### src/rtl/lorenz_pkg.sv
// Shared types and constants for the Lorenz attractor display path.
// Fixed-point format, projection selector and screen geometry.
package lorenz_pkg;

  localparam int FRAC_BITS = 20;
  localparam int FIX_W     = 27;
  localparam int COORD_W   = 12;

  typedef logic signed [FIX_W-1:0] fix7_20_t;

  typedef enum logic [1:0] {
    PROJ_XY = 2'd0,
    PROJ_XZ = 2'd1,
    PROJ_YZ = 2'd2
  } proj_e;

  localparam int SCREEN_W_DEF = 640;
  localparam int SCREEN_H_DEF = 480;

  // Encoding 3 is unassigned and falls back to the (x,y) plane.
  function automatic proj_e decode_proj(input logic [1:0] sel);
    case (sel)
      2'd1:    return PROJ_XZ;
      2'd2:    return PROJ_YZ;
      default: return PROJ_XY;
    endcase
  endfunction

  function automatic logic [COORD_W-1:0] clamp_coord(
    input logic signed [COORD_W-1:0] v,
    input logic signed [COORD_W-1:0] max_v
  );
    if (v < 12'sd0)
      return '0;
    else if (v > max_v)
      return max_v;
    else
      return v;
  endfunction

endpackage

### src/rtl/pix_req_fifo.sv
// Synchronous show-ahead FIFO for pixel-write requests.
// head always presents the oldest entry; pop and push may share a cycle.
module pix_req_fifo #(
  parameter int DEPTH = 4,
  parameter int WIDTH = 27
) (
  input  logic             clk,
  input  logic             reset,
  input  logic             push,
  input  logic [WIDTH-1:0] push_data,
  input  logic             pop,
  output logic [WIDTH-1:0] head,
  output logic             full,
  output logic             empty
);

  localparam int AW = $clog2(DEPTH);

  logic [WIDTH-1:0] mem [DEPTH];
  logic [AW-1:0]    wr_ptr;
  logic [AW-1:0]    rd_ptr;
  logic [AW:0]      count;
  logic             do_push;
  logic             do_pop;

  assign empty   = (count == '0);
  assign full    = (count == (AW+1)'(DEPTH));
  assign do_pop  = pop && !empty;
  // A full FIFO still accepts when the head leaves in the same cycle.
  assign do_push = push && (!full || do_pop);
  assign head    = mem[rd_ptr];

  always_ff @(posedge clk) begin
    if (do_push) mem[wr_ptr] <= push_data;
  end

  always_ff @(posedge clk) begin
    if (!reset) begin
      wr_ptr <= '0;
      rd_ptr <= '0;
      count  <= '0;
    end else begin
      if (do_push) wr_ptr <= wr_ptr + AW'(1);
      if (do_pop)  rd_ptr <= rd_ptr + AW'(1);
      case ({do_push, do_pop})
        2'b10:   count <= count + (AW+1)'(1);
        2'b01:   count <= count - (AW+1)'(1);
        default: count <= count;
      endcase
    end
  end

endmodule

### src/rtl/lorenz_pixel_writer.sv
// Decimates Lorenz integrator state, projects it to screen coordinates and
// queues pixel-write requests; samples that find the queue full are counted.
module lorenz_pixel_writer
  import lorenz_pkg::*;
#(
  parameter int DECIM      = 16,
  parameter int FIFO_DEPTH = 4,
  parameter int SCREEN_W   = SCREEN_W_DEF,
  parameter int SCREEN_H   = SCREEN_H_DEF,
  parameter int H_SHIFT    = 2,
  parameter int V_SHIFT    = 1,
  parameter int COLOR_W    = 8
) (
  input  logic               clk,
  input  logic               reset,
  input  logic               enable,
  input  logic [1:0]         proj_sel,
  input  fix7_20_t           in_x,
  input  fix7_20_t           in_y,
  input  fix7_20_t           in_z,
  // pix_valid/pix_ready: a request transfers on every edge where both are
  // high; while pix_valid is high and pix_ready low the payload is held.
  output logic               pix_valid,
  input  logic               pix_ready,
  output logic [9:0]         pix_x,
  output logic [8:0]         pix_y,
  output logic [COLOR_W-1:0] pix_color,
  output logic [15:0]        drop_count
);

  localparam int CW      = (DECIM > 1) ? $clog2(DECIM) : 1;
  localparam int ENTRY_W = 10 + 9 + COLOR_W;

  localparam logic signed [COORD_W-1:0] HALF_W = COORD_W'(SCREEN_W / 2);
  localparam logic signed [COORD_W-1:0] HALF_H = COORD_W'(SCREEN_H / 2);
  localparam logic signed [COORD_W-1:0] MAX_X  = COORD_W'(SCREEN_W - 1);
  localparam logic signed [COORD_W-1:0] MAX_Y  = COORD_W'(SCREEN_H - 1);

  logic [CW-1:0] dec_cnt;
  logic          tick;

  logic          s1_valid;
  fix7_20_t      s1_x, s1_y, s1_z;
  proj_e         s1_proj;

  fix7_20_t                  h_src, v_src;
  logic signed [6:0]         hi, vi;
  logic signed [COORD_W-1:0] hi_ext, vi_ext, px_raw, py_raw;

  logic               s2_valid;
  logic [9:0]         s2_x;
  logic [8:0]         s2_y;
  logic [COLOR_W-1:0] s2_color;
  logic [COLOR_W-1:0] color_cnt;

  logic               fifo_full, fifo_empty, pop, accept;
  logic [ENTRY_W-1:0] fifo_head;
  logic [9:0]         head_x;
  logic [8:0]         head_y;
  logic [COLOR_W-1:0] head_color;
  logic               unused_frac;

  assign tick = enable && (dec_cnt == CW'(DECIM - 1));

  always_ff @(posedge clk) begin
    if (!reset) begin
      dec_cnt <= '0;
    end else if (tick) begin
      dec_cnt <= '0;
    end else if (enable) begin
      dec_cnt <= dec_cnt + CW'(1);
    end
  end

  always_ff @(posedge clk) begin
    if (!reset) begin
      s1_valid <= 1'b0;
      s1_x     <= '0;
      s1_y     <= '0;
      s1_z     <= '0;
      s1_proj  <= PROJ_XY;
    end else begin
      s1_valid <= tick;
      if (tick) begin
        s1_x    <= in_x;
        s1_y    <= in_y;
        s1_z    <= in_z;
        s1_proj <= decode_proj(proj_sel);
      end
    end
  end

  always_comb begin
    h_src = s1_x;
    v_src = s1_y;
    case (s1_proj)
      PROJ_XZ: begin h_src = s1_x; v_src = s1_z; end
      PROJ_YZ: begin h_src = s1_y; v_src = s1_z; end
      default: begin h_src = s1_x; v_src = s1_y; end
    endcase
  end

  // Taking only the integer bits floors toward minus infinity.
  assign hi     = h_src[26:20];
  assign vi     = v_src[26:20];
  assign hi_ext = {{(COORD_W-7){hi[6]}}, hi};
  assign vi_ext = {{(COORD_W-7){vi[6]}}, vi};
  assign px_raw = HALF_W + (hi_ext <<< H_SHIFT);
  assign py_raw = HALF_H - (vi_ext <<< V_SHIFT);

  assign unused_frac = ^{s1_x[19:0], s1_y[19:0], s1_z[19:0]};

  always_ff @(posedge clk) begin
    if (!reset) begin
      s2_valid  <= 1'b0;
      s2_x      <= '0;
      s2_y      <= '0;
      s2_color  <= '0;
      color_cnt <= '0;
    end else begin
      s2_valid <= s1_valid;
      if (s1_valid) begin
        s2_x      <= 10'(clamp_coord(px_raw, MAX_X));
        s2_y      <= 9'(clamp_coord(py_raw, MAX_Y));
        s2_color  <= color_cnt;
        color_cnt <= color_cnt + COLOR_W'(1);
      end
    end
  end

  assign pop    = pix_valid && pix_ready;
  assign accept = s2_valid && (!fifo_full || pop);

  always_ff @(posedge clk) begin
    if (!reset) begin
      drop_count <= '0;
    end else if (s2_valid && !accept && (drop_count != 16'hFFFF)) begin
      drop_count <= drop_count + 16'd1;
    end
  end

  pix_req_fifo #(
    .DEPTH (FIFO_DEPTH),
    .WIDTH (ENTRY_W)
  ) u_fifo (
    .clk       (clk),
    .reset     (reset),
    .push      (accept),
    .push_data ({s2_x, s2_y, s2_color}),
    .pop       (pop),
    .head      (fifo_head),
    .full      (fifo_full),
    .empty     (fifo_empty)
  );

  // Payload is forced to zero while nothing is queued so reset reads clean.
  assign {head_x, head_y, head_color} = fifo_head;
  assign pix_valid = !fifo_empty;
  assign pix_x     = pix_valid ? head_x : '0;
  assign pix_y     = pix_valid ? head_y : '0;
  assign pix_color = pix_valid ? head_color : '0;

endmodule
### config.mk
export PLATFORM = ihp-sg13g2
export DESIGN_NAME = lorenz_pixel_writer
export DESIGN_NICKNAME = d
export VERILOG_FILES = /design/src/rtl/lorenz_pkg.sv /design/src/rtl/pix_req_fifo.sv /design/src/rtl/lorenz_pixel_writer.sv
export SDC_FILE = /design/constraint.sdc
export NUM_CORES = 1
export LEC_CHECK = 0
export CAP_MARGIN = 15
export CORE_ASPECT_RATIO = 1.2
export CORE_UTILIZATION = 35
export DETAILED_ROUTE_END_ITERATION = 7
export DONT_BUFFER_PORTS = 1
export SYNTH_ARGS = -nofsm -noshare
export SYNTH_HDL_FRONTEND = slang
export SYNTH_SLANG_ARGS = --single-unit
### constraint.sdc
create_clock -name clk -period 1.54 [get_ports clk]
set_clock_uncertainty 0.15 [all_clocks]
set_input_delay 0.308 -clock clk [delete_from_list [all_inputs] [get_ports clk]]
set_output_delay 0.308 -clock clk [all_outputs]
set_load 0.05 [all_outputs]
==> results of run 1 <==
[worst max-delay path: stages (launching register included)]
cell,delay [ns]
dfrbpq_2,0.26
buf_4,0.15
mux4_1,0.25
nor2b_2,0.10
buf_8,0.09
[state kept, by name, indices dropped and copies added, names as in the netlist, named ones only]
name / flops
u_fifo.count: 3
u_fifo.wr_ptr: 2
s1_y: 7
u_fifo.mem: 96
s2_color: 8
s1_proj: 2
s1_x: 7
u_fifo.rd_ptr: 2
dec_cnt: 4
drop_count: 16
s2_y: 8
s2_x: 8
s1_valid: 1
color_cnt: 8
s2_valid: 1
s1_z: 7
[power by group through the flow]
stage          combinational (mW)  sequential (mW)  clock [mW]
6_report                    0.139             6.41        4.61
5_1_grt                     0.158             6.40        4.90
4_1_cts                     0.129             6.41        4.68
3_5_place_dp               0.0776             6.47           0
3_3_place_gp               0.0769             6.47           0
2_1_floorplan              0.0800             6.47           0
[cells in the final DEF (no fill, tap or decap), types with 6 or more instances in the layout]
master	n
a21oi_1	32
and2_1	26
buf_1	61
buf_16	16
buf_2	12
buf_4	6
buf_8	75
dfrbpq_1	179
dlygate4sd3_1	28
inv_1	20
mux2_1	126
mux4_1	24
nand2_1	38
nand2b_1	22
nand3_1	17
nand4_1	8
nor2_1	39
nor2b_2	25
nor3_1	6
o21ai_1	24
or3_1	6
tiehi	182
xnor2_1	18
xor2_1	13
[metal layers]
layer	GRT usage, %	up-vias
Metal3	9.02	41
Metal5	0	-
Metal2	13.5	2347
Metal4	0	0
Metal1	-	3082
[worst max path at each step]
stage                                   to  cells after the start                         start  slack, ns
6_report                          pix_x[3]                      4                      register      -0.16
5_1_grt                           pix_x[4]                      4                      register      -0.30
4_1_cts                           pix_x[4]                      4                      register      -0.22
3_5_place_dp    u_fifo.mem[3][5]$_DFFE_PP_                      6  u_fifo.count[1]$_SDFFE_PN0P_       0.04
3_3_place_gp                      pix_y[6]                      4                      register       0.06
2_1_floorplan  drop_count[10]$_SDFFE_PN0P_                      8    drop_count[0]$_SDFFE_PN0P_     0.0009
[layout make-up]
class                      instances  share of cell area, %
tie                              185                   6.66
sequential                       182                   44.2
clock inverter                    10                  0.270
timing repair buffer             149                   10.3
clock buffer                      49                   7.46
inverter                          12                  0.360
multi-input combinational        453                   30.7
[per-stage QoR]
stage          power, mW  setup WS (ns)  TNS (ns)
6_report            11.2         -0.160     -2.91
4_1_cts             11.2         -0.220     -5.02
3_5_place_dp        6.54         0.0408         0
3_3_place_gp        6.54         0.0597         0
2_1_floorplan       6.55       0.000933         0
5_1_grt             11.5         -0.295     -6.18
[logic make-up (layout without fill, tap and decap cells)]
| family | after synthesis | in the layout |
|---|---|---|
| compound gates | 58 | 58 |
| simple gates | 214 | 214 |
| other cells | 2 | 185 |
| buf+inv | 65 | 220 |
| flops | 182 | 182 |
| mux | 150 | 150 |
| xor+xnor | 31 | 31 |
[repair_timing]
| action | 4_1_cts | 5_1_grt |
|---|---|---|
| setup buffers | 1 | 5 |
| resized for setup | 21 | 6 |
| endpoints found under the setup margin | 25 | 35 |
| hold endpoints to repair | 44 | 0 |
| hold buffers | 28 | 0 |
| pin swaps | 1 | 3 |
==> results.md, run 1 <==
Status:
- The flow ran to the end, but the final reports show violations.
- The final reports fail on fanout limit, setup timing.

Floorplan:
- The die outline area is between 60000 and 70000 um^2.
- 131 I/O pins were placed.
- The number of well-tap cells placed is 0.
- The floorplan step set the die width to 228 um.
- The number of rows created at floorplan is 60.
- Once the floorplan was initialized, standard cells occupied 35.9% of the core.
- The floorplan step defined a core boundary enclosing around 44000 um^2.
- The overall die height is 267 um.

Timing:
- The smallest clock period supported by the final layout is computed as 1.70 ns.
- The share of the clock period used by the worst path after layout is 110%.
- The count of final hold-check violations came to 0.
- The transition time at the pin with the least slew margin is roughly 0.32 ns.
- The max-fanout violation count is 1.
- The worst hold margin is 0.0560 ns.
- The number of pins with negative max-slew slack in the final report is 0.
- Setup repair after global routing could not meet its margin everywhere.
- The worst pin sits at a relative slew slack of 87.2%.
- The post-layout worst setup margin is -0.160 ns.
- The maximum achievable frequency is ~590 MHz.
- Setup violations remaining at the end of the flow were counted as 24.

Synth:
- The post-synthesis compound-gate area fraction is 3.42%.
- The total of warnings raised by yosys is 1.
- After technology mapping, the gate count stands at 702.
- The dominant synthesized flop cell is dfrbpq_1.
- In this run the cell area of the synthesized design comes to 15700 um^2.
- The post-synthesis share of cell area spent on xor and xnor gates is between 2 and 3%.
- The synthesis-stage register bit count is roughly 180.
- The post-synthesis cell type with the largest combined area is dfrbpq_1.
- The top cell type by area accounts for between 50% and 60% of the synthesized area.
- Summing the sequential cell areas from Yosys gives 57.0% of the chip area.
- By area, the combinational part of the netlist is dominated by multiplexers.
- The average instance in the mapped netlist occupies 22.3 um^2.
- Yosys instantiated no cell more often than dfrbpq_1.
- The basic-gate share of the synthesized area counting and, or, nand and nor cells is 12.2%.
- Ranked by instance count, the synthesized netlist is headed by dfrbpq_1 (182), mux2_1 (126), nor2_1 (39), nand2_1 (38), a21oi_1 (32).
- After synthesis, the share of cell area in mux cells is 20.4%.
- After synthesis, the cell types taking the most area are dfrbpq_1 (57%), mux2_1 (15%), mux4_1 (5.8%).
- The number of distinct library cells after synthesis is 36.

Pwr:
- Cell internal power was estimated by the tool at 9.56 mW.
- The portion of total power attributed to sequential cells is 57.5%.
- The switching power is roughly 1.6 mW.
- In this run the static leakage power is 1610 nW.
- Of the total power, the share spent switching nets is 14.3%.
- The total power per unit cell area is 553 nW/um^2.
- In this run, the combinational gates consume 1.2% of the power.
- The proportion of power drawn by the clock network is 41.3%.
- The worst ir drop on vdd is 32900 uV.

Global route:
- The maximum number of pins on one net before global-route repair is 34.
- The first global-routing pass estimated 39100 um of wire.
- The total congestion overflow after global routing is 0.
- In the global route stage, overall resource usage came out at 5.54%.
- The number of antenna violations at the first check in global routing came to 0.
- The number of global-route vias before repair is between 5k and 6k.

Worst setup path:
- The data required time of the critical path is approximately 1.1 ns.
- The critical path is of the reg2out type.
- The length in cells of the worst reg-to-reg path is 8.
- In this run the critical register-to-register path is captured at u_fifo.mem[2][23]$_DFFE_PP_.
- The reg-to-reg setup timing slack is 0.06 ns.
- STA puts the critical path data arrival time at 1.24 ns.
- The critical path capture point type is an output pin.
- The maximum fanout encountered on the critical timing path is 7.
- STA classifies the critical path startpoint as a register.
- In this run the critical register-to-register path is launched from u_fifo.count[1]$_SDFFE_PN0P_.

CTS:
- The master cell of the clock root buffer is buf_8.
- The post-CTS clock slew at the launch and capture registers of the worst setup and hold paths is 0.03 ns.
- The TritonCTS clock tree is done.
- The clock reaches the later pin of the worst-skew pair after about 0.38 ns.
- The number of buffers on the longest clock path is 3.
- The CTS H-tree depth is 5.
- The count of clock tree sinks is around 180.
- Clock tree synthesis inserted a total of 49 buffers.

Placed design:
- In this run, placement finished with an instance count of 941.
- At the end of routability-driven placement, the weighted congestion stood at 0.486.
- The HPWL reported at the end of detailed placement is 18800 um.
- The count of input and output buffers is 0.
- The cell area after placement is 17900 um^2.

Detailed routing:
- The detailed router finished its first iteration with 320 violations.
- The number of nets with antenna violations after detailed routing is 0.
- Detailed routing placed a total of 199 um of wire on Metal4.
- The average via count per standard cell is 5.26.
- The iteration count of the initial detailed-routing pass is 4.
- The routed wire length per instance is 24.2 um.
- The detailed-route DRC error count is 0.
- In the final routing, the length of wire on Metal2 measures 14000 um.
- The sum of routed wire length over all layers is 25200 um.
- The highest layer touched by signal routing is Metal4.
- The number of vias in the routed layout is 5470.
- The routed length on Metal3 is 11000 um.

Cells and area:
- The number of diodes added for antenna fixing is 0.
- The final instance area is 20200 um^2.
- Cells fill 46.2% of the core in the end.
- The multi-input logic area is 6190 um^2.
- The number of nets in the final layout is 1119.
- The sequential cell area is between 8000 and 9000 um^2.
- The share of post-route cells with drive strength above 1 is between 10% and 20%.
- The finished layout holds between 1k and 1.5k standard cells, fillers aside.
- From synthesis to final layout, the design area changed by 28.9%.
- The count of filler cells inserted in the layout is between 2k and 2.5k.

Worst hold path:
- Along the worst hold path, the cell count comes to 3.
- The worst hold path begins at pix_ready.
- The endpoint with the worst hold slack is u_fifo.count[0]$_SDFFE_PN0P_.
- The class of the worst hold path is in2reg.

Job:
- The max-capacitance violation count is 0.
Power figures use the tool's default switching activity.
==> run 2: changes to the inputs <==
--- a/config.mk
+++ b/config.mk
@@ -10,6 +10,8 @@
 export CORE_UTILIZATION = 35
 export DETAILED_ROUTE_END_ITERATION = 7
 export DONT_BUFFER_PORTS = 1
+export GPL_ROUTABILITY_DRIVEN = 0
+export SKIP_LAST_GASP = 1
 export SYNTH_ARGS = -nofsm -noshare
 export SYNTH_HDL_FRONTEND = slang
 export SYNTH_SLANG_ARGS = --single-unit
==> constraint.sdc (replaced) <==
create_clock -name clk -period 1.54 [get_ports clk]
set_clock_uncertainty 0.15 [all_clocks]
set_input_delay 0.308 -clock clk [delete_from_list [all_inputs] [get_ports clk]]
set_output_delay 0.308 -clock clk [all_outputs]
set_load 0.1 [all_outputs]
==> run 2 against run 1 <==
  * The run still ends with fanout limit, setup timing unresolved
  * Flip-flop and latch count unchanged
  * Sequential power about the same
  * Sequential share of layout area increased by 0.58 points
  * Via count decreased by 1.6%
  * Wire length decreased by 3.2%
  * Fmax increased by 2.9%
  * Critical path depth unchanged
  * Combinational power increased by 5%
  * Core utilization decreased by 0.51 points
  * Worst setup slack improved by 0.048 ns
  * Worst hold slack got worse by 0.025 ns
==> results.md, run 2 (synthesized netlist as in run 1, its figures left out) <==
Worst hold path:
- The tightest min-delay check is of the in2reg type.
- The startpoint of the lowest-slack hold path is enable.

Timing:
- The final critical-path required period is 1.65 ns (-0.0482 ns).
- The share of the clock period used by the worst path after layout was 107% (-3.1 points).
- Setup repair after global routing could not meet its margin everywhere.
- The final total negative setup slack was -2.02 ns (+0.893 ns).
- The number of pins with negative max-slew slack in the final report was 0 (unchanged).
- The transition time at the pin with the least slew margin is 0.482 ns (+0.162 ns).
- The post-layout worst setup margin was -0.112 ns (+0.0482 ns).
- The count of final hold-check violations is 0 (unchanged).
- The final setup violation count is 24 (unchanged).
- The max-fanout violation count is 1 (unchanged).
- The maximum achievable frequency was 605 MHz (+2.9%).
- The headroom to the max-slew limit is 80.8% (-6.4 points).

Global route:
- The number of global-route vias before repair came to 5848 (-0.20%).
- The first-pass GRT wire length is 38300 um (-2.2%).
- The number of antenna violations at the first check in global routing is 0 (unchanged).
- The global-route usage over all layers is 5.37% (-0.17 points).
- The maximum number of pins on one net before global-route repair is 34 (unchanged).
- The total congestion overflow after global routing is 0 (unchanged).

Detailed routing:
- The detailed-route DRC error count is 0 (unchanged).
- The starting DRC count in detailed routing is 196 (-39%).
- The number of vias in the routed layout is 5385 (-1.6%).
- The average via count per standard cell is 5.28 (+0.38%).
- The number of nets with antenna violations after detailed routing is 0 (unchanged).
- The iteration count of the initial detailed-routing pass is 4 (unchanged).
- The routed wire length per instance is 23.9 um (-1.3%).
- The sum of routed wire length over all layers came to 24400 um (-3.2%).

Worst setup path:
- The critical path capture point type is an output pin.
- The kind of launch point of the worst setup path is a register.
- The cell with the most instances on the worst path is buf_8.
- The number of buffer and inverter stages on the critical path is 2 (unchanged).
- The signal on the critical path passes through buf_8 -> mux4_1 -> nor2b_2 -> buf_8.
- The data required time of the critical path came to 1.08 ns (about the same).
- The kind of critical path is reg2out.
- The signal arrival time at the worst endpoint came to 1.19 ns (-0.05 ns).
- The peak per-stage delay on the critical path is 0.25 ns (about the same).
- The slowest stage of the critical path is the mux4_1 cell.
- The reg-to-reg setup timing slack is 0.13 ns (+0.07 ns).
- Broken down by cell family, the worst path's largest delay share belongs to multiplexers.
- The worst register-to-register path begins at u_fifo.count[1]$_SDFFE_PN0P_.
- The maximum fanout encountered on the critical timing path is 8 (+1).

Floorplan:
- The number of top-level design ports is 131 (unchanged).
- The floorplan die width is 228 um (unchanged).
- The effective utilization at floorplan is 35.9% (unchanged).
- The standard cell core area is 43700 um^2 (unchanged).
- The overall die height was 267 um (unchanged).
- The number of well-tap cells placed is 0 (unchanged).
- The die outline area came to 60800 um^2 (unchanged).
- The number of rows created at floorplan is 60 (unchanged).

Cells and area:
- The end-of-flow core utilization is 45.7% (-0.51 points).
- The share of post-route cells with drive strength above 1 was 14.7% (+0.76 points).
- The number of diodes added for antenna fixing was 0 (unchanged).
- The number of flip-flops under the largest register name is 96 (unchanged).
- The top register by number of flip-flops is u_fifo.mem.
- In the layout the commonest cells are tiehi (182), dfrbpq_1 (169), mux2_1 (126), buf_8 (68), buf_1 (48).
- The area growth from synthesis to layout is 27.4%.
- The number of nets in the final layout is 1098 (-1.9%).
- Leaving out fill and tap cells, the most frequent cell in the layout is tiehi.
- The largest registers in the layout are u_fifo.mem x96, drop_count x16.

CTS:
- The count of clock tree sinks is 182 (unchanged).
- The CTS H-tree depth is 5 (unchanged).
- The post-CTS clock slew at the launch and capture registers of the worst setup and hold paths is 0.03 ns (about the same).
- The master cell of the clock root buffer is buf_8.
- The clock latency at the later pin of the worst-skew pair came to 0.37 ns (about the same).
- TritonCTS built the clock tree.
- The total CTS buffers is 49 (unchanged).
- The number of buffers on the longest clock path is 3 (unchanged).

Job:
- The max-capacitance violation count is 0 (unchanged).

Pwr:
- The leakage power of the design was 1610 nW (+0.20%).
- The worst ir drop on vdd is 6060 uV (-82%).
- The total power per unit cell area was 558 nW/um^2 (+0.94%).

Placed design:
- The HPWL reported at the end of detailed placement came to 17700 um (-5.7%).
- The pre-CTS setup slack is 0.0575 ns (+0.0167 ns).
- The count of input and output buffers is 0 (unchanged).

Status:
- The flow ran to the end, but the final reports show violations.
- The final reports fail on fanout limit, setup timing.
-- run 2: cell count changes in the layout (fill, tap and decap cells not counted), sizes merged --
| cell | before | now |
|---|---|---|
| dlygate4sd2 | 0 | 1 |
| buf | 170 | 152 |
| dlygate4sd3 | 28 | 25 |
-- run 2: stage by stage --
step / cell area (um^2) / cells / power (mW) / hold slack [ns]
after floorplan: 17100 / 885 / 6.55 / 0.129
after global placement: 17800 / 929 / 6.55 / 0.140
after detailed placement: 17800 / 929 / 6.55 / 0.141
after CTS: 19900 / 1016 / 11.2 / 0.00637
after global routing: 19900 / 1020 / 11.4 / 0.0254
final: 19900 / 1020 / 11.1 / 0.0306
-- run 2: worst reg2reg max path: cells and delay by family (launching register included) --
kind                   cells  stage delay (ns)
buffers and inverters      2             0.32
DFF                        1             0.21
and+or+nand+nor            4             0.42
muxes                      1             0.19
-- run 2: final timing paths --
path	endpoint	depth (start not counted)
max reg2reg	u_fifo.mem[2][26]$_DFFE_PP_	7
max	pix_y[4]	4
min	dec_cnt[3]$_SDFFE_PP0P_	3
min reg2reg	s2_color[6]$_SDFFE_PN0P_	2
-- run 2: power by group --
group / internal [mW] / switching, mW
logic: 0.0462 / 0.0993
clock network: 3.11 / 1.47
registers: 6.41 / 0.00289
-- run 2: cell type report --
type | instances | area (um^2)
sequential | 182 | 8940
clock inverter | 10 | 54.4
clock buffer | 50 | 1510
inverter | 12 | 70.8
multi-input combinational | 453 | 6190
timing repair buffer | 128 | 1830
tie | 185 | 1340
fill | 2500 | 23700
-- run 2: what timing repair did --
item                                   4_1_cts  5_1_grt
setup buffers                                1        0
hold buffers                                26        0
gates resized for setup                      9       10
setup endpoints to repair                   24       93
endpoints found under the hold margin       44        0
pin swaps                                    1        0
-- run 2: routing by layer --
layer | routed length (um) | GRT usage, %
Metal5 | 0 | 0
Metal4 | 187 | 0
Metal3 | 11400 | 9.28
Metal2 | 12800 | 12.4
==> run 3: changes to the inputs <==
--- a/config.mk
+++ b/config.mk
@@ -7,10 +7,11 @@
 export LEC_CHECK = 0
 export CAP_MARGIN = 15
 export CORE_ASPECT_RATIO = 1.2
-export CORE_UTILIZATION = 35
+export CORE_UTILIZATION = 60
 export DETAILED_ROUTE_END_ITERATION = 7
 export DONT_BUFFER_PORTS = 1
-export GPL_ROUTABILITY_DRIVEN = 0
+export PLACE_DENSITY = 0.8
+export SETUP_SLACK_MARGIN = 0.05
 export SKIP_LAST_GASP = 1
 export SYNTH_ARGS = -nofsm -noshare
 export SYNTH_HDL_FRONTEND = slang
==> run 3 against run 2 <==
  * The run still ends with fanout limit, setup timing unresolved
  * Critical endpoint is now pix_x[6]
  * Via count grew 9.0%
  * Power increased by 0.39%
  * Worst setup slack got worse by 0.041 ns
  * Flip-flop and latch count stayed put
  * Sequential share of layout area shrank 0.81 points
  * Die area shrank 36%
  * Worst hold slack improved by 0.0025 ns
  * Cell area up 1.9%
  * Largest power group unchanged
  * First-iteration DRC count is 32% higher
  * Global-route usage increased by 4.0 points
==> results.md, run 3 (synthesized netlist as in run 1, its figures left out) <==
Worst setup path:
- The peak per-stage delay on the critical path is 0.21 ns (-0.04 ns).
- The worst setup path is of the reg2out kind.
- The number of buffer and inverter stages on the critical path is 3 (+1).
- The signal arrival time at the worst endpoint came to 1.24 ns (+0.05 ns).
- STA classifies the critical path startpoint as a register.
- The worst setup path is captured at an output pin.
- The maximum fanout encountered on the critical timing path was 5 (-3).
- The data required time of the critical path is 1.08 ns (about the same).
- The critical path goes through buf_8 -> buf_8 -> mux4_1 -> nor2b_2 -> buf_8.
- The most numerous cell type found on the critical path is buf_8.
- The standard cell with the maximum stage delay on the critical path is dfrbpq_2.
- The kind of cell with the highest combined delay on the critical path is buffers and inverters.

Global route:
- The total congestion overflow after global routing is 0 (unchanged).
- The first-pass GRT wire length was 42200 um (+10%).
- The maximum number of pins on one net before global-route repair was 33 (-2.9%).
- The number of antenna violations at the first check in global routing came to 0 (unchanged).
- The number of global-route vias before repair was 6159 (+5.3%).
- The global-route usage over all layers is 9.39% (+4.0 points).

Floorplan:
- The number of top-level design ports was 131 (unchanged).
- The standard cell core area was 25500 um^2 (-41%).
- The effective utilization at floorplan is 61.3% (+25 points).
- The number of well-tap cells placed was 0 (unchanged).
- The number of rows created at floorplan is 46 (-23%).
- The overall die height is 212 um (-21%).
- The die outline area is 38700 um^2 (-36%).
- The floorplan die width is 182 um (-20%).

Detailed routing:
- The number of nets with antenna violations after detailed routing is 0 (unchanged).
- The sum of routed wire length over all layers came to 27300 um (+12%).
- The iteration count of the initial detailed-routing pass was 4 (unchanged).
- The detailed-route DRC error count is 0 (unchanged).
- The routed length on Metal2 is 15800 um (+24%).
- The routed length on Metal3 is 11000 um (-3.4%).
- The average via count per standard cell is 5.63 (+6.7%).
- The length of routed Metal4 wiring was 475 um (+150%).
- The starting DRC count in detailed routing is 259 (+32%).
- The routed wire length per instance is 26.2 um (+9.6%).
- The number of vias in the routed layout is 5868 (+9.0%).

Cells and area:
- The count of filler cells inserted in the layout is 862 (-66%).
- The final non-filler cell total was 1042 (+2.2%).
- The share of post-route cells with drive strength above 1 is 15.5% (+0.75 points).
- Relative to the synthesized area, the layout overhead comes to 29.9%.
- The number of diodes added for antenna fixing is 0 (unchanged).
- The largest registers in the layout are u_fifo.mem x96, drop_count x16.
- In the layout the commonest cells are tiehi (182), dfrbpq_1 (166), mux2_1 (126), buf_8 (67), buf_1 (63).
- The top register by number of flip-flops is u_fifo.mem.
- The number of nets in the final layout was 1120 (+2.0%).
- The number of flip-flops under the largest register name is 96 (unchanged).
- The library cell used most frequently in the layout, excluding fill and tap cells, is tiehi.

Timing:
- The max-fanout violation count was 1 (unchanged).
- The maximum achievable frequency is 590 MHz (-2.4%).
- The number of pins with negative max-slew slack in the final report is 0 (unchanged).
- Setup repair after global routing could not meet its margin everywhere.
- The share of the clock period used by the worst path after layout was 110% (+2.7 points).
- The headroom to the max-slew limit is 80.3% (-0.51 points).
- The final setup violation count is 24 (unchanged).
- The final critical-path required period came to 1.69 ns (+0.0415 ns).
- The count of final hold-check violations is 0 (unchanged).
- The transition time at the pin with the least slew margin was 0.495 ns (+0.0128 ns).
- The post-layout worst setup margin is -0.154 ns (-0.0415 ns).

CTS:
- The number of buffers on the longest clock path is 3 (unchanged).
- The post-CTS clock slew at the launch and capture registers of the worst setup and hold paths was 0.03 ns (about the same).
- TritonCTS built the clock tree.
- The clock latency at the later pin of the worst-skew pair was 0.37 ns (about the same).
- The CTS H-tree depth is 5 (unchanged).
- The total CTS buffers came to 49 (unchanged).
- The cell sitting at the root of the clock tree is a buf_8.
- The count of clock tree sinks was 182 (unchanged).

Job:
- The max-capacitance violation count is 0 (unchanged).

Pwr:
- The worst ir drop on vdd is 5590 uV (-7.8%).
- The switching power share of the total was 14.4% (+0.32 points).
- The switching power is 1.62 mW (+2.7%).
- The internal cell power came to 9.56 mW (about the same).
- The leakage power of the design is 506 nW (-69%).
- The post-layout total power is 11.2 mW (+0.39%).
- The combinational fraction of design power is 1.4% (about the same).
- The portion of total power attributed to sequential cells is 57.4% (-0.2 points).
- The total power per unit cell area is 550 nW/um^2 (-1.5%).
- The proportion of power drawn by the clock network is 41.3% (+0.2 points).

Placed design:
- The pre-CTS setup slack is 0.0642 ns (+0.00675 ns).
- The HPWL reported at the end of detailed placement is 18700 um (+5.9%).
- The count of input and output buffers is 0 (unchanged).
- At the end of routability-driven placement, the weighted congestion stood at 0.520.
- The placed cell count is 934 (+0.54%).

Status:
- The checks that failed: fanout limit, setup timing.
- The run finished, with violations left.

Worst hold path:
- The class of the worst hold path is in2reg.
## run 3: changes by cell type in the layout (fill, tap and decap cells not counted), sizes merged
cell         change
buf             +21
dlygate4sd3      +2
dlygate4sd2      -1
## run 3: what timing repair did
action	in CTS	in global routing
gates cloned	0	0
setup endpoints to repair	26	100
setup buffers	15	4
pin swaps	2	4
hold endpoints to repair	38	0
hold buffers	27	0
resized for setup	26	12
## run 3: final cells by class
type | instances | area (um^2) | area share (%)
repair buffers | 150 | 2200 | 10.8
clock buffers | 50 | 1510 | 7.44
multi-input cells | 453 | 6200 | 30.5
clock inverters | 10 | 54.4 | 0.268
inverters | 12 | 72.6 | 0.357
flip-flops and latches | 182 | 8940 | 44.0
tie cells | 185 | 1340 | 6.61
## run 3: worst register-to-register path, stage by stage, from the launching register on
cell and delay, ns:
dfrbpq_2 0.18, nand4_1 0.30, or2_1 0.19, nor4_2 0.19, mux2_1 0.21, and2_1 0.08
## run 3: per-layer routing
layer   GRT usage, %  share of wire, %  vias to the layer above
Metal1             -                 -                     3087
Metal2          25.4                58                     2681
Metal3          13.5                40                      100
Metal4             0               1.7                        0
Metal5             0                 0                        -
## run 3: through the flow
stage | area [um^2] | utilization, % | hold slack, ns | TNS, ns
after floorplan | 17100 | - | 0.129 | 0
after global placement | 17800 | 69.8 | 0.138 | 0
after detailed placement | 17800 | 69.8 | 0.148 | 0
after CTS | 20200 | 79.1 | 0.0123 | -3.16
after global routing | 20300 | 79.6 | 0.0170 | -4.31
final | 20300 | 79.6 | 0.0331 | -2.67
## run 3: power by group through the flow
stage	Sequential [mW]	Clock [mW]	Combinational, mW
floorplan	6.47	0	0.0870
finish	6.41	4.61	0.156
CTS	6.41	4.62	0.135
global placement	6.47	0	0.0826
detailed placement	6.47	0	0.0844
global route	6.41	4.87	0.172
## run 3: final timing paths
check	startpoint	to	slack (ns)	cells after the start
setup / recovery	register	pix_x[6]	-0.15	5
hold reg to reg	color_cnt[6]$_SDFFE_PN0P_	s2_color[6]$_SDFFE_PN0P_	0.16	2
setup reg to reg	drop_count[12]$_SDFFE_PN0P_	drop_count[14]$_SDFFE_PN0P_	0.13	5
hold / removal	enable	dec_cnt[3]$_SDFFE_PP0P_	0.03	3
